<file path="src/rtl/wb_ddr_arbiter_if.sv">
// ----------------------------------------------------------------------------
// wb_ddr_arbiter_if
//
// Classic Wishbone link (32-bit data, 4 byte selects) used on the ports of
// wb_ddr_arbiter. A single link carries one master-to-slave connection.
//
// Parameters:
//   adr_width  width of adr
//
// Signals:
//   adr    master -> slave  address
//   dat_w  master -> slave  write data
//   sel    master -> slave  byte selects
//   we     master -> slave  write enable
//   cyc    master -> slave  cycle request
//   stb    master -> slave  strobe
//   dat_r  slave -> master  read data
//   ack    slave -> master  normal termination
//   err    slave -> master  error termination
//
// Modports:
//   master  the side that starts cycles (drives adr/dat_w/sel/we/cyc/stb)
//   slave   the side that terminates cycles (drives dat_r/ack/err)
// ----------------------------------------------------------------------------
interface wb_ddr_arbiter_if #(
    parameter int adr_width = 32
) ();

    logic [adr_width-1:0] adr;
    logic [31:0]          dat_w;
    logic [31:0]          dat_r;
    logic [3:0]           sel;
    logic                 we;
    logic                 cyc;
    logic                 stb;
    logic                 ack;
    logic                 err;

    modport master (
        output adr, dat_w, sel, we, cyc, stb,
        input  dat_r, ack, err
    );

    modport slave (
        input  adr, dat_w, sel, we, cyc, stb,
        output dat_r, ack, err
    );

endinterface

</file>
<file path="src/rtl/wb_ddr_arbiter.sv">
// ----------------------------------------------------------------------------
// wb_ddr_arbiter
//
// Two-master to one-slave Wishbone arbiter sharing the ddr0 slave port
// between two requesters (e.g. the interconnect ddr window and a DMA/video
// master). Round-robin, cycle-granular: the winner keeps the grant for its
// whole CYC, including multi-strobe bursts, and is never preempted.
//
// Parameters:
//   adr_width       address width of all three links
//   timeout_cycles  stall cycles before a cycle is aborted (1..65535),
//                   only effective with WB_ARB_TIMEOUT_EN
//
// Ports:
//   clk_i   in   system clock
//   rst_ni  in   synchronous active-low reset
//   m0      slave modport   link from requester 0
//   m1      slave modport   link from requester 1
//   s       master modport  link to the shared ddr0 slave
//
// Build option:
//   WB_ARB_TIMEOUT_EN  when defined, a stalled slave is abandoned after
//                      timeout_cycles stall cycles: the granted master gets a
//                      one-cycle err and the slave is deselected (ABORT)
//                      until that master drops cyc. When undefined, a stuck
//                      slave stalls the granted master indefinitely.
// ----------------------------------------------------------------------------
module wb_ddr_arbiter #(
    parameter int adr_width      = 32,
    parameter int timeout_cycles = 1023
) (
    input  logic             clk_i,
    input  logic             rst_ni,
    wb_ddr_arbiter_if.slave  m0,
    wb_ddr_arbiter_if.slave  m1,
    wb_ddr_arbiter_if.master s
);

    if (timeout_cycles < 1 || timeout_cycles > 65535) begin : g_bad_timeout
        $error("wb_ddr_arbiter: timeout_cycles must be within 1..65535");
    end

    typedef enum logic [1:0] {
        IDLE  = 2'd0,
        GNT0  = 2'd1,
        GNT1  = 2'd2
`ifdef WB_ARB_TIMEOUT_EN
        ,
        ABORT = 2'd3
`endif
    } state_t;

    state_t               state_q;
    state_t               state_d;
    // 0: m0 held the most recent grant, 1: m1 did. Reset to 1 so m0 wins first.
    logic                 last_gnt;
    logic                 timeout_hit;
    logic [adr_width-1:0] adr_mux;

`ifdef WB_ARB_TIMEOUT_EN
    logic [15:0]          stall_cnt_q;
    logic                 stall;

    assign stall       = s.stb && !s.ack && !s.err;
    assign timeout_hit = stall && (stall_cnt_q == 16'(timeout_cycles - 1));

    // Stall counter restarts on every termination and on every grant change,
    // so each granted cycle gets its own full timeout budget.
    always_ff @(posedge clk_i) begin
        if (!rst_ni) begin
            stall_cnt_q <= '0;
        end else if ((state_d != state_q) || s.ack || s.err) begin
            stall_cnt_q <= '0;
        end else if (stall) begin
            stall_cnt_q <= stall_cnt_q + 16'd1;
        end
    end
`else
    assign timeout_hit = 1'b0;
`endif

    // State and round-robin history. last_gnt follows whichever master is
    // being granted next, so it is updated on entry to GNT0/GNT1.
    always_ff @(posedge clk_i) begin
        if (!rst_ni) begin
            state_q  <= IDLE;
            last_gnt <= 1'b1;
        end else begin
            state_q <= state_d;
            if (state_d == GNT0) begin
                last_gnt <= 1'b0;
            end else if (state_d == GNT1) begin
                last_gnt <= 1'b1;
            end
        end
    end

    // Next-state logic. A release hands over directly to a waiting master
    // without passing through IDLE.
    always_comb begin
        state_d = state_q;
        case (state_q)
            IDLE: begin
                if (m0.cyc && m1.cyc) begin
                    state_d = last_gnt ? GNT0 : GNT1;
                end else if (m0.cyc) begin
                    state_d = GNT0;
                end else if (m1.cyc) begin
                    state_d = GNT1;
                end
            end
            GNT0: begin
                if (!m0.cyc) begin
                    state_d = m1.cyc ? GNT1 : IDLE;
`ifdef WB_ARB_TIMEOUT_EN
                end else if (timeout_hit) begin
                    state_d = ABORT;
`endif
                end
            end
            GNT1: begin
                if (!m1.cyc) begin
                    state_d = m0.cyc ? GNT0 : IDLE;
`ifdef WB_ARB_TIMEOUT_EN
                end else if (timeout_hit) begin
                    state_d = ABORT;
`endif
                end
            end
`ifdef WB_ARB_TIMEOUT_EN
            // last_gnt still names the aborted master here.
            ABORT: begin
                if (!last_gnt && !m0.cyc) begin
                    state_d = m1.cyc ? GNT1 : IDLE;
                end else if (last_gnt && !m1.cyc) begin
                    state_d = m0.cyc ? GNT0 : IDLE;
                end
            end
`endif
            default: state_d = IDLE;
        endcase
    end

    // Slave-side address/data path follows m1 only while m1 is granted;
    // otherwise m0 is presented (including IDLE and reset).
    always_comb begin
        adr_mux = m0.adr;
        s.dat_w = m0.dat_w;
        s.sel   = m0.sel;
        s.we    = m0.we;
        if (state_q == GNT1) begin
            adr_mux = m1.adr;
            s.dat_w = m1.dat_w;
            s.sel   = m1.sel;
            s.we    = m1.we;
        end
    end

    assign s.adr = adr_mux;

    // Cycle/strobe pass through only for the granted master, so s.cyc drops
    // in the same cycle the owner drops its cyc.
    always_comb begin
        s.cyc = 1'b0;
        s.stb = 1'b0;
        case (state_q)
            GNT0: begin
                s.cyc = m0.cyc;
                s.stb = m0.stb;
            end
            GNT1: begin
                s.cyc = m1.cyc;
                s.stb = m1.stb;
            end
            default: begin
                s.cyc = 1'b0;
                s.stb = 1'b0;
            end
        endcase
    end

    // Terminations reach only the granted master; anything arriving in IDLE
    // or ABORT is dropped. A timeout is reported as err in its final cycle.
    always_comb begin
        m0.ack = 1'b0;
        m0.err = 1'b0;
        m1.ack = 1'b0;
        m1.err = 1'b0;
        case (state_q)
            GNT0: begin
                m0.ack = s.ack;
                m0.err = s.err || timeout_hit;
            end
            GNT1: begin
                m1.ack = s.ack;
                m1.err = s.err || timeout_hit;
            end
            default: begin
                m0.ack = 1'b0;
                m1.ack = 1'b0;
            end
        endcase
    end

    assign m0.dat_r = s.dat_r;
    assign m1.dat_r = s.dat_r;

endmodule

</file>
<file path="src/flat_wrapper.sv">
// flat-port wrapper written by rule: the top's interface ports become plain ports
module wb_ddr_arbiter_flat 
#(
    parameter int adr_width      = 32,
    parameter int timeout_cycles = 1023
)
  (clk_i, rst_ni, m0_adr, m0_dat_w, m0_sel, m0_we, m0_cyc, m0_stb, m0_dat_r, m0_ack, m0_err, m1_adr, m1_dat_w, m1_sel, m1_we, m1_cyc, m1_stb, m1_dat_r, m1_ack, m1_err, s_adr, s_dat_w, s_sel, s_we, s_cyc, s_stb, s_dat_r, s_ack, s_err);
  wb_ddr_arbiter_if #(.adr_width(adr_width)) m0_i ();
  wb_ddr_arbiter_if #(.adr_width(adr_width)) m1_i ();
  wb_ddr_arbiter_if #(.adr_width(adr_width)) s_i ();
  input  logic clk_i;
  input  logic rst_ni;
  input wire logic [$bits(m0_i.adr)-1:0] m0_adr;
  input wire logic [$bits(m0_i.dat_w)-1:0] m0_dat_w;
  input wire logic [$bits(m0_i.sel)-1:0] m0_sel;
  input wire logic [$bits(m0_i.we)-1:0] m0_we;
  input wire logic [$bits(m0_i.cyc)-1:0] m0_cyc;
  input wire logic [$bits(m0_i.stb)-1:0] m0_stb;
  output wire logic [$bits(m0_i.dat_r)-1:0] m0_dat_r;
  output wire logic [$bits(m0_i.ack)-1:0] m0_ack;
  output wire logic [$bits(m0_i.err)-1:0] m0_err;
  input wire logic [$bits(m1_i.adr)-1:0] m1_adr;
  input wire logic [$bits(m1_i.dat_w)-1:0] m1_dat_w;
  input wire logic [$bits(m1_i.sel)-1:0] m1_sel;
  input wire logic [$bits(m1_i.we)-1:0] m1_we;
  input wire logic [$bits(m1_i.cyc)-1:0] m1_cyc;
  input wire logic [$bits(m1_i.stb)-1:0] m1_stb;
  output wire logic [$bits(m1_i.dat_r)-1:0] m1_dat_r;
  output wire logic [$bits(m1_i.ack)-1:0] m1_ack;
  output wire logic [$bits(m1_i.err)-1:0] m1_err;
  output wire logic [$bits(s_i.adr)-1:0] s_adr;
  output wire logic [$bits(s_i.dat_w)-1:0] s_dat_w;
  output wire logic [$bits(s_i.sel)-1:0] s_sel;
  output wire logic [$bits(s_i.we)-1:0] s_we;
  output wire logic [$bits(s_i.cyc)-1:0] s_cyc;
  output wire logic [$bits(s_i.stb)-1:0] s_stb;
  input wire logic [$bits(s_i.dat_r)-1:0] s_dat_r;
  input wire logic [$bits(s_i.ack)-1:0] s_ack;
  input wire logic [$bits(s_i.err)-1:0] s_err;
  assign m0_i.adr = m0_adr;
  assign m0_i.dat_w = m0_dat_w;
  assign m0_i.sel = m0_sel;
  assign m0_i.we = m0_we;
  assign m0_i.cyc = m0_cyc;
  assign m0_i.stb = m0_stb;
  assign m0_dat_r = m0_i.dat_r;
  assign m0_ack = m0_i.ack;
  assign m0_err = m0_i.err;
  assign m1_i.adr = m1_adr;
  assign m1_i.dat_w = m1_dat_w;
  assign m1_i.sel = m1_sel;
  assign m1_i.we = m1_we;
  assign m1_i.cyc = m1_cyc;
  assign m1_i.stb = m1_stb;
  assign m1_dat_r = m1_i.dat_r;
  assign m1_ack = m1_i.ack;
  assign m1_err = m1_i.err;
  assign s_adr = s_i.adr;
  assign s_dat_w = s_i.dat_w;
  assign s_sel = s_i.sel;
  assign s_we = s_i.we;
  assign s_cyc = s_i.cyc;
  assign s_stb = s_i.stb;
  assign s_i.dat_r = s_dat_r;
  assign s_i.ack = s_ack;
  assign s_i.err = s_err;
  wb_ddr_arbiter #(.adr_width(adr_width), .timeout_cycles(timeout_cycles)) u_core (.clk_i(clk_i), .rst_ni(rst_ni), .m0(m0_i), .m1(m1_i), .s(s_i));
endmodule
</file>
<file path="config.mk">
export PLATFORM = asap7
export DESIGN_NAME = wb_ddr_arbiter_flat
export DESIGN_NICKNAME = d
export VERILOG_FILES = /design/src/rtl/wb_ddr_arbiter_if.sv /design/src/rtl/wb_ddr_arbiter.sv /design/src/flat_wrapper.sv
export SDC_FILE = /design/constraint.sdc
export NUM_CORES = 1
export LEC_CHECK = 0
export BUFFER_PORTS_ARGS = -buffer_cell BUFx2_ASAP7_75t_R
export CAP_MARGIN = 5
export CORE_MARGIN = 1.5
export CORE_UTILIZATION = 32
export CORNER = TC
export CTS_CLUSTER_DIAMETER = 25
export DETAILED_ROUTE_END_ITERATION = 6
export PLACE_DENSITY = 0.92
export SLEW_MARGIN = 20
export SYNTH_ARGS = -nofsm -noshare
export SYNTH_HDL_FRONTEND = slang
export SYNTH_SLANG_ARGS = --single-unit
</file>
<file path="constraint.sdc">
# times in ps, capacitances in fF
create_clock -name clk_i -period 650 [get_ports clk_i]
set_input_delay 195 -clock clk_i [delete_from_list [all_inputs] [get_ports clk_i]]
set_output_delay 195 -clock clk_i [all_outputs]
set_load 2 [all_outputs]
</file>
==> results of run 1 <==
worst max-delay path, delay by kind of cell, from the launching register on:
family | cells | cell delay (ps)
simple gates | 1 | 58
compound gates | 1 | 35
flops | 1 | 70
buf+inv | 3 | 104
layer usage:
metal	wire length [um]	vias to the layer above	GRT usage, %
M1	-	1100	-
M2	308	1333	15.4
M3	377	297	14.6
M4	178	181	6.58
M5	158	38	7.21
M6	10	0	0.944
M7	0	-	0
cell type report:
cell class | instances | area share [%]
timing repair buffer | 223 | 47.7
multi-input combinational | 157 | 43.1
sequential | 3 | 2.59
clock buffer | 4 | 0.850
inverter | 4 | 0.722
tap | 60 | 5.10
how the worst max path moves through the flow:
| stage | endpoint | cells past startpoint |
|---|---|---|
| after floorplan | s_adr[31] | 2 |
| after global placement | s_adr[13] | 5 |
| after detailed placement | s_adr[13] | 5 |
| after CTS | s_adr[13] | 5 |
| after global routing | s_adr[19] | 5 |
| final | s_adr[13] | 5 |
kinds of logic after synthesis:
logic type,synth area share (%)
AOI/OAI and AO/OA,34.0
buffers and inverters,31.7
DFF,3.82
and+or+nand+nor,30.5
stage by stage:
step / hold slack, ps / power [mW] / cells / utilization (%)
5_1_grt: 98.3 / 0.0821 / 451 / 50.3
4_1_cts: 95.2 / 0.0793 / 451 / 50.3
2_1_floorplan: 88.4 / 0.0522 / 251 / -
3_3_place_gp: 92.9 / 0.0695 / 447 / 49.9
3_5_place_dp: 94.7 / 0.0703 / 447 / 49.9
6_report: 95.4 / 0.0786 / 451 / 50.3
flip-flops by register name (all words and copies together), names as in the netlist:
name	cells
u_core.state_q	2
u_core.last_gnt	1
synthesized netlist by cell type (all sizes together):
cell    number  area [um^2]
BUF         87         7.01
AO21        71         6.91
AO221        1        0.146
DFFHQN       3        0.875
AOI21        1        0.117
OA211        1        0.117
OA21         1        0.102
INV          4        0.248
AND3        75         6.58
AO22         2        0.262
NAND2        2        0.233
AND2         2        0.175
OAI22        1        0.146
power by group through the flow:
| stage | combinational [mW] | clock (mW) | sequential, mW |
|---|---|---|---|
| after floorplan | 0.0454 | 0 | 0.00678 |
| after global placement | 0.0628 | 0 | 0.00672 |
| after detailed placement | 0.0635 | 0 | 0.00673 |
| after CTS | 0.0636 | 0.00900 | 0.00663 |
| after global routing | 0.0660 | 0.00951 | 0.00665 |
| final | 0.0631 | 0.00885 | 0.00663 |
==> metrics.txt, run 1 <==
Max-Cap Viols 0; FF+latch area 0.889 um^2; Die Span X 11.5 um; Mapped Nets 429; core footprint 68.2 um^2; Worst Hold Path Cells 2; library cells used by synthesis 21; Setup Skew 1.18 ps; hold worst-path end u_core.last_gnt; largest net degree at the start of global routing 77; DR pass1 iterations 2; Mapped Area 22.9 um^2; Gates resized, CTS repair 0; PwrDens 2290 nW/um^2; Sw Ratio 39.2%; post-layout min period 521 ps; area of the multi-input gates 14.8 um^2; total number of vias 2949; r2r worst-path depth 5; Reg-to-Reg End u_core.last_gnt; Worst path slowest cell DFFHQNx1; Slew Viols, Final 0; first-pass GRT wire length 1530 um; Setup Crit Path Kind flip-flop to output pin; Worst-Skew Late Latency 34 ps; pre-CTS setup slack 170 ps; Final ANT Viol Nets 0; root buffer cell BUFx2; vias in the first global route 2919; Synth warnings 1; worst min path class flip-flop to flip-flop; status completed; Syn Inst Count 251; routability cong. 0.553; Hold Crit Start u_core.last_gnt; 1st-iter DRT viols 47; Crit path largest cell delay 70 ps; CP Capture Type output pin; Critical path origin u_core.state_q[1]; NetSw 0.0308 mW; r2r setup slk 362 ps; sequential power share 8.4%; final period utilization 80.2%; FF+latch count, synth 3; reg2reg start u_core.state_q[0]; Port Buffer Count 220; clock share of power 11.3%; sequential share of the synthesized area 3.82%; Max FO, Critical Path 47; clk sinks 3; share of layout cells above drive strength 1 72.6%; Ant. Diodes 0; CTS Hold Buffers Added 0; starting density of the core 33.6%; drt wl/cell 2.29 um; # setup viols final 0; DRC viols 0; Setup crit start kind flip-flop; final worst slack 129 ps; commonest non-fill, non-tap cell in the layout BUFx2; vias per cell 6.54; Worst-path clk slew 9 ps; I/O pin count 317; Tot GR Track Use 8.83%; Rel. slew slack 38.9%; critical path required time 455 ps; DRT Wirelength 1030 um; Max Clock Freq 1920 MHz; Worst-Margin Slew 196 ps; H-tree levels 1; Max IR drop VDD 0.366 mV; CTS Buf Count 3; area growth from synthesis to layout 49.7%; CTS tree done; RSZ-0062 raised after global routing false; WP data arrival 326 ps; Lkg Pwr 30.6 nW; NumNets Final 570; HPWL Detailed 901 um; most frequent cells in the layout BUFx2 (224), AND3x1 (74), AO21x2 (48); post-place instance area 34.0 um^2; clk buf depth 2; syn_area_per_cell 0.0913 um^2; Die ar. 131 um^2; Filler cells 376; Internal Power 0.0477 mW; GR Overflow Total 0; final instance area 34.3 um^2; Comb power frac 80.3%; Core Rows 30; die span in y 11.5 um; Cell Chain, Critical Path INVx4, NAND2x2, BUFx6f, AO21x2, BUFx2; final hold viol count 0; setup TNS 0 ps; Post-CTS Setup Inserts 0
Power figures use the tool's default switching activity.
==> run 2, diff against run 1 <==
- CORE_UTILIZATION: 32 -> 27
- PLACE_DENSITY: 0.92 -> 0.84
- clock period: 650 -> 450 ps (I/O delays scaled with it)
==> run 2 against run 1 <==
Against the previous run:
- wire length decreased by 1.1%
- non-clock buffer count stayed put
- critical path depth unchanged
- utilization fell by 8.0 points
- critical path type unchanged
==> metrics.txt, run 2 (same netlist as run 1, synthesis figures left out) <==
status completed; Tot GR Track Use 7.52%; post-place instance area 34.3 um^2; CTS Hold Buffers Added 0; # setup viols final 0; largest net degree at the start of global routing 77; CTS tree done; most frequent cells in the layout BUFx2 (224), AND3x1 (74), AO21x2 (48); share of layout cells above drive strength 1 72.6%; vias per cell 6.59; HPWL Detailed 855 um; Setup Skew 1.56 ps; Setup crit start kind flip-flop; I/O pin count 317; NumNets Final 570; r2r worst-path depth 5; DRC viols 0; worst min path class flip-flop to flip-flop; Worst-Margin Slew 123 ps; Tot Pwr 0.114 mW; root buffer cell BUFx2; total number of vias 3012; H-tree levels 1; Worst-path clk slew 10 ps; post-layout min period 402 ps; Lkg Pwr 30.9 nW; Biggest register u_core.state_q; Ant. Diodes 0; Setup Crit Path Kind flip-flop to output pin; max reg flops 2; clk buf depth 2; Port Buffer Count 220; setup TNS 0 ps; Reg-to-Reg End u_core.last_gnt; die span in y 12.2 um; final instance area 34.6 um^2; vias in the first global route 3043; Core Rows 33; RSZ-0062 raised after global routing false; drt wl/cell 2.23 um; reg2reg start u_core.state_q[0]; Worst Hold Path Cells 2; DRT Wirelength 1020 um; Final ANT Viol Nets 0; pre-CTS setup slack 95.1 ps; CTS Buf Count 3; Max Clock Freq 2490 MHz; Internal Power 0.0692 mW; Die Span X 12.2 um; Regs by FF count u_core.state_q (2), u_core.last_gnt (1); hold worst-path end u_core.last_gnt; GR Overflow Total 0; r2r setup slk 210 ps; Max FO, Critical Path 76; Slew Viols, Final 0; Sw Ratio 39.4%; DR pass1 iterations 3; first-pass GRT wire length 1480 um; final worst slack 48.5 ps; starting density of the core 28.0%; Max IR drop VDD 0.714 mV; WP data arrival 267 ps; commonest non-fill, non-tap cell in the layout BUFx2; final hold viol count 0; Comb power frac 80.1%; routability cong. 0.562; sequential power share 8.4%; final core utilization 42.3%; Rel. slew slack 61.6%; final period utilization 89.2%; Hold Crit Start u_core.last_gnt; core footprint 81.8 um^2; CP Capture Type output pin; area growth from synthesis to layout 51.0%; clock share of power 11.5%; NetSw 0.0449 mW; critical path required time 315 ps; Max-Cap Viols 0; Die ar. 149 um^2; Gates resized, CTS repair 0; 1st-iter DRT viols 42; PwrDens 3300 nW/um^2; clk sinks 3; Worst-Skew Late Latency 35 ps; Post-CTS Setup Inserts 0
## run 2: cell count changes in the layout (fill, tap and decap cells not counted)
cell,previous run,this run
BUFx3,2,0
BUFx6f,1,3
## run 2: how the worst max path moves through the flow
stage                           start           to  slack (ps)  depth (start not counted)
floorplan                  m1_adr[31]    s_adr[31]         137                          2
global placement    u_core.state_q[1]  s_dat_w[27]          98                          5
detailed placement  u_core.state_q[1]  s_dat_w[12]          95                          5
CTS                 u_core.state_q[1]  s_dat_w[12]          57                          5
global route        u_core.state_q[1]  s_dat_w[12]          45                          5
finish              u_core.state_q[1]  s_dat_w[12]          48                          5
## run 2: critical path, cell delays in order, from the launching register on
cell	delay [ps]
DFFHQNx1	69
INVx4	17
BUFx6f	45
AND3x1	39
AO21x1	19
BUFx2	23
## run 2: per-layer routing
| layer | GRT usage, % | up-vias | wire length, um |
|---|---|---|---|
| M1 | - | 1100 | - |
| M2 | 12.5 | 1375 | 280 |
| M3 | 13.5 | 302 | 410 |
| M4 | 4.44 | 193 | 145 |
| M5 | 6.22 | 38 | 167 |
| M6 | 1.30 | 4 | 16 |
| M7 | 0 | - | 0 |
## run 2: power by group through the flow
| stage | sequential [mW] | combinational [mW] | clock, mW |
|---|---|---|---|
| detailed placement | 0.00976 | 0.0919 | 0 |
| floorplan | 0.00980 | 0.0656 | 0 |
| CTS | 0.00960 | 0.0922 | 0.0131 |
| finish | 0.00959 | 0.0915 | 0.0131 |
| global route | 0.00965 | 0.0954 | 0.0136 |
| global placement | 0.00971 | 0.0908 | 0 |
## run 2: stage by stage
stage	hold WS, ps	std cells
global placement	91.1	453
CTS	94.0	457
finish	94.8	457
global route	98.4	457
floorplan	88.4	251
detailed placement	94.1	453
## run 2: final cells by class
class / instances / area (um^2)
inverters: 4 / 0.248
multi-input cells: 157 / 14.8
repair buffers: 223 / 16.5
fillers: 437 / 47.2
clock buffers: 4 / 0.292
flip-flops and latches: 3 / 0.889
well taps: 66 / 1.92
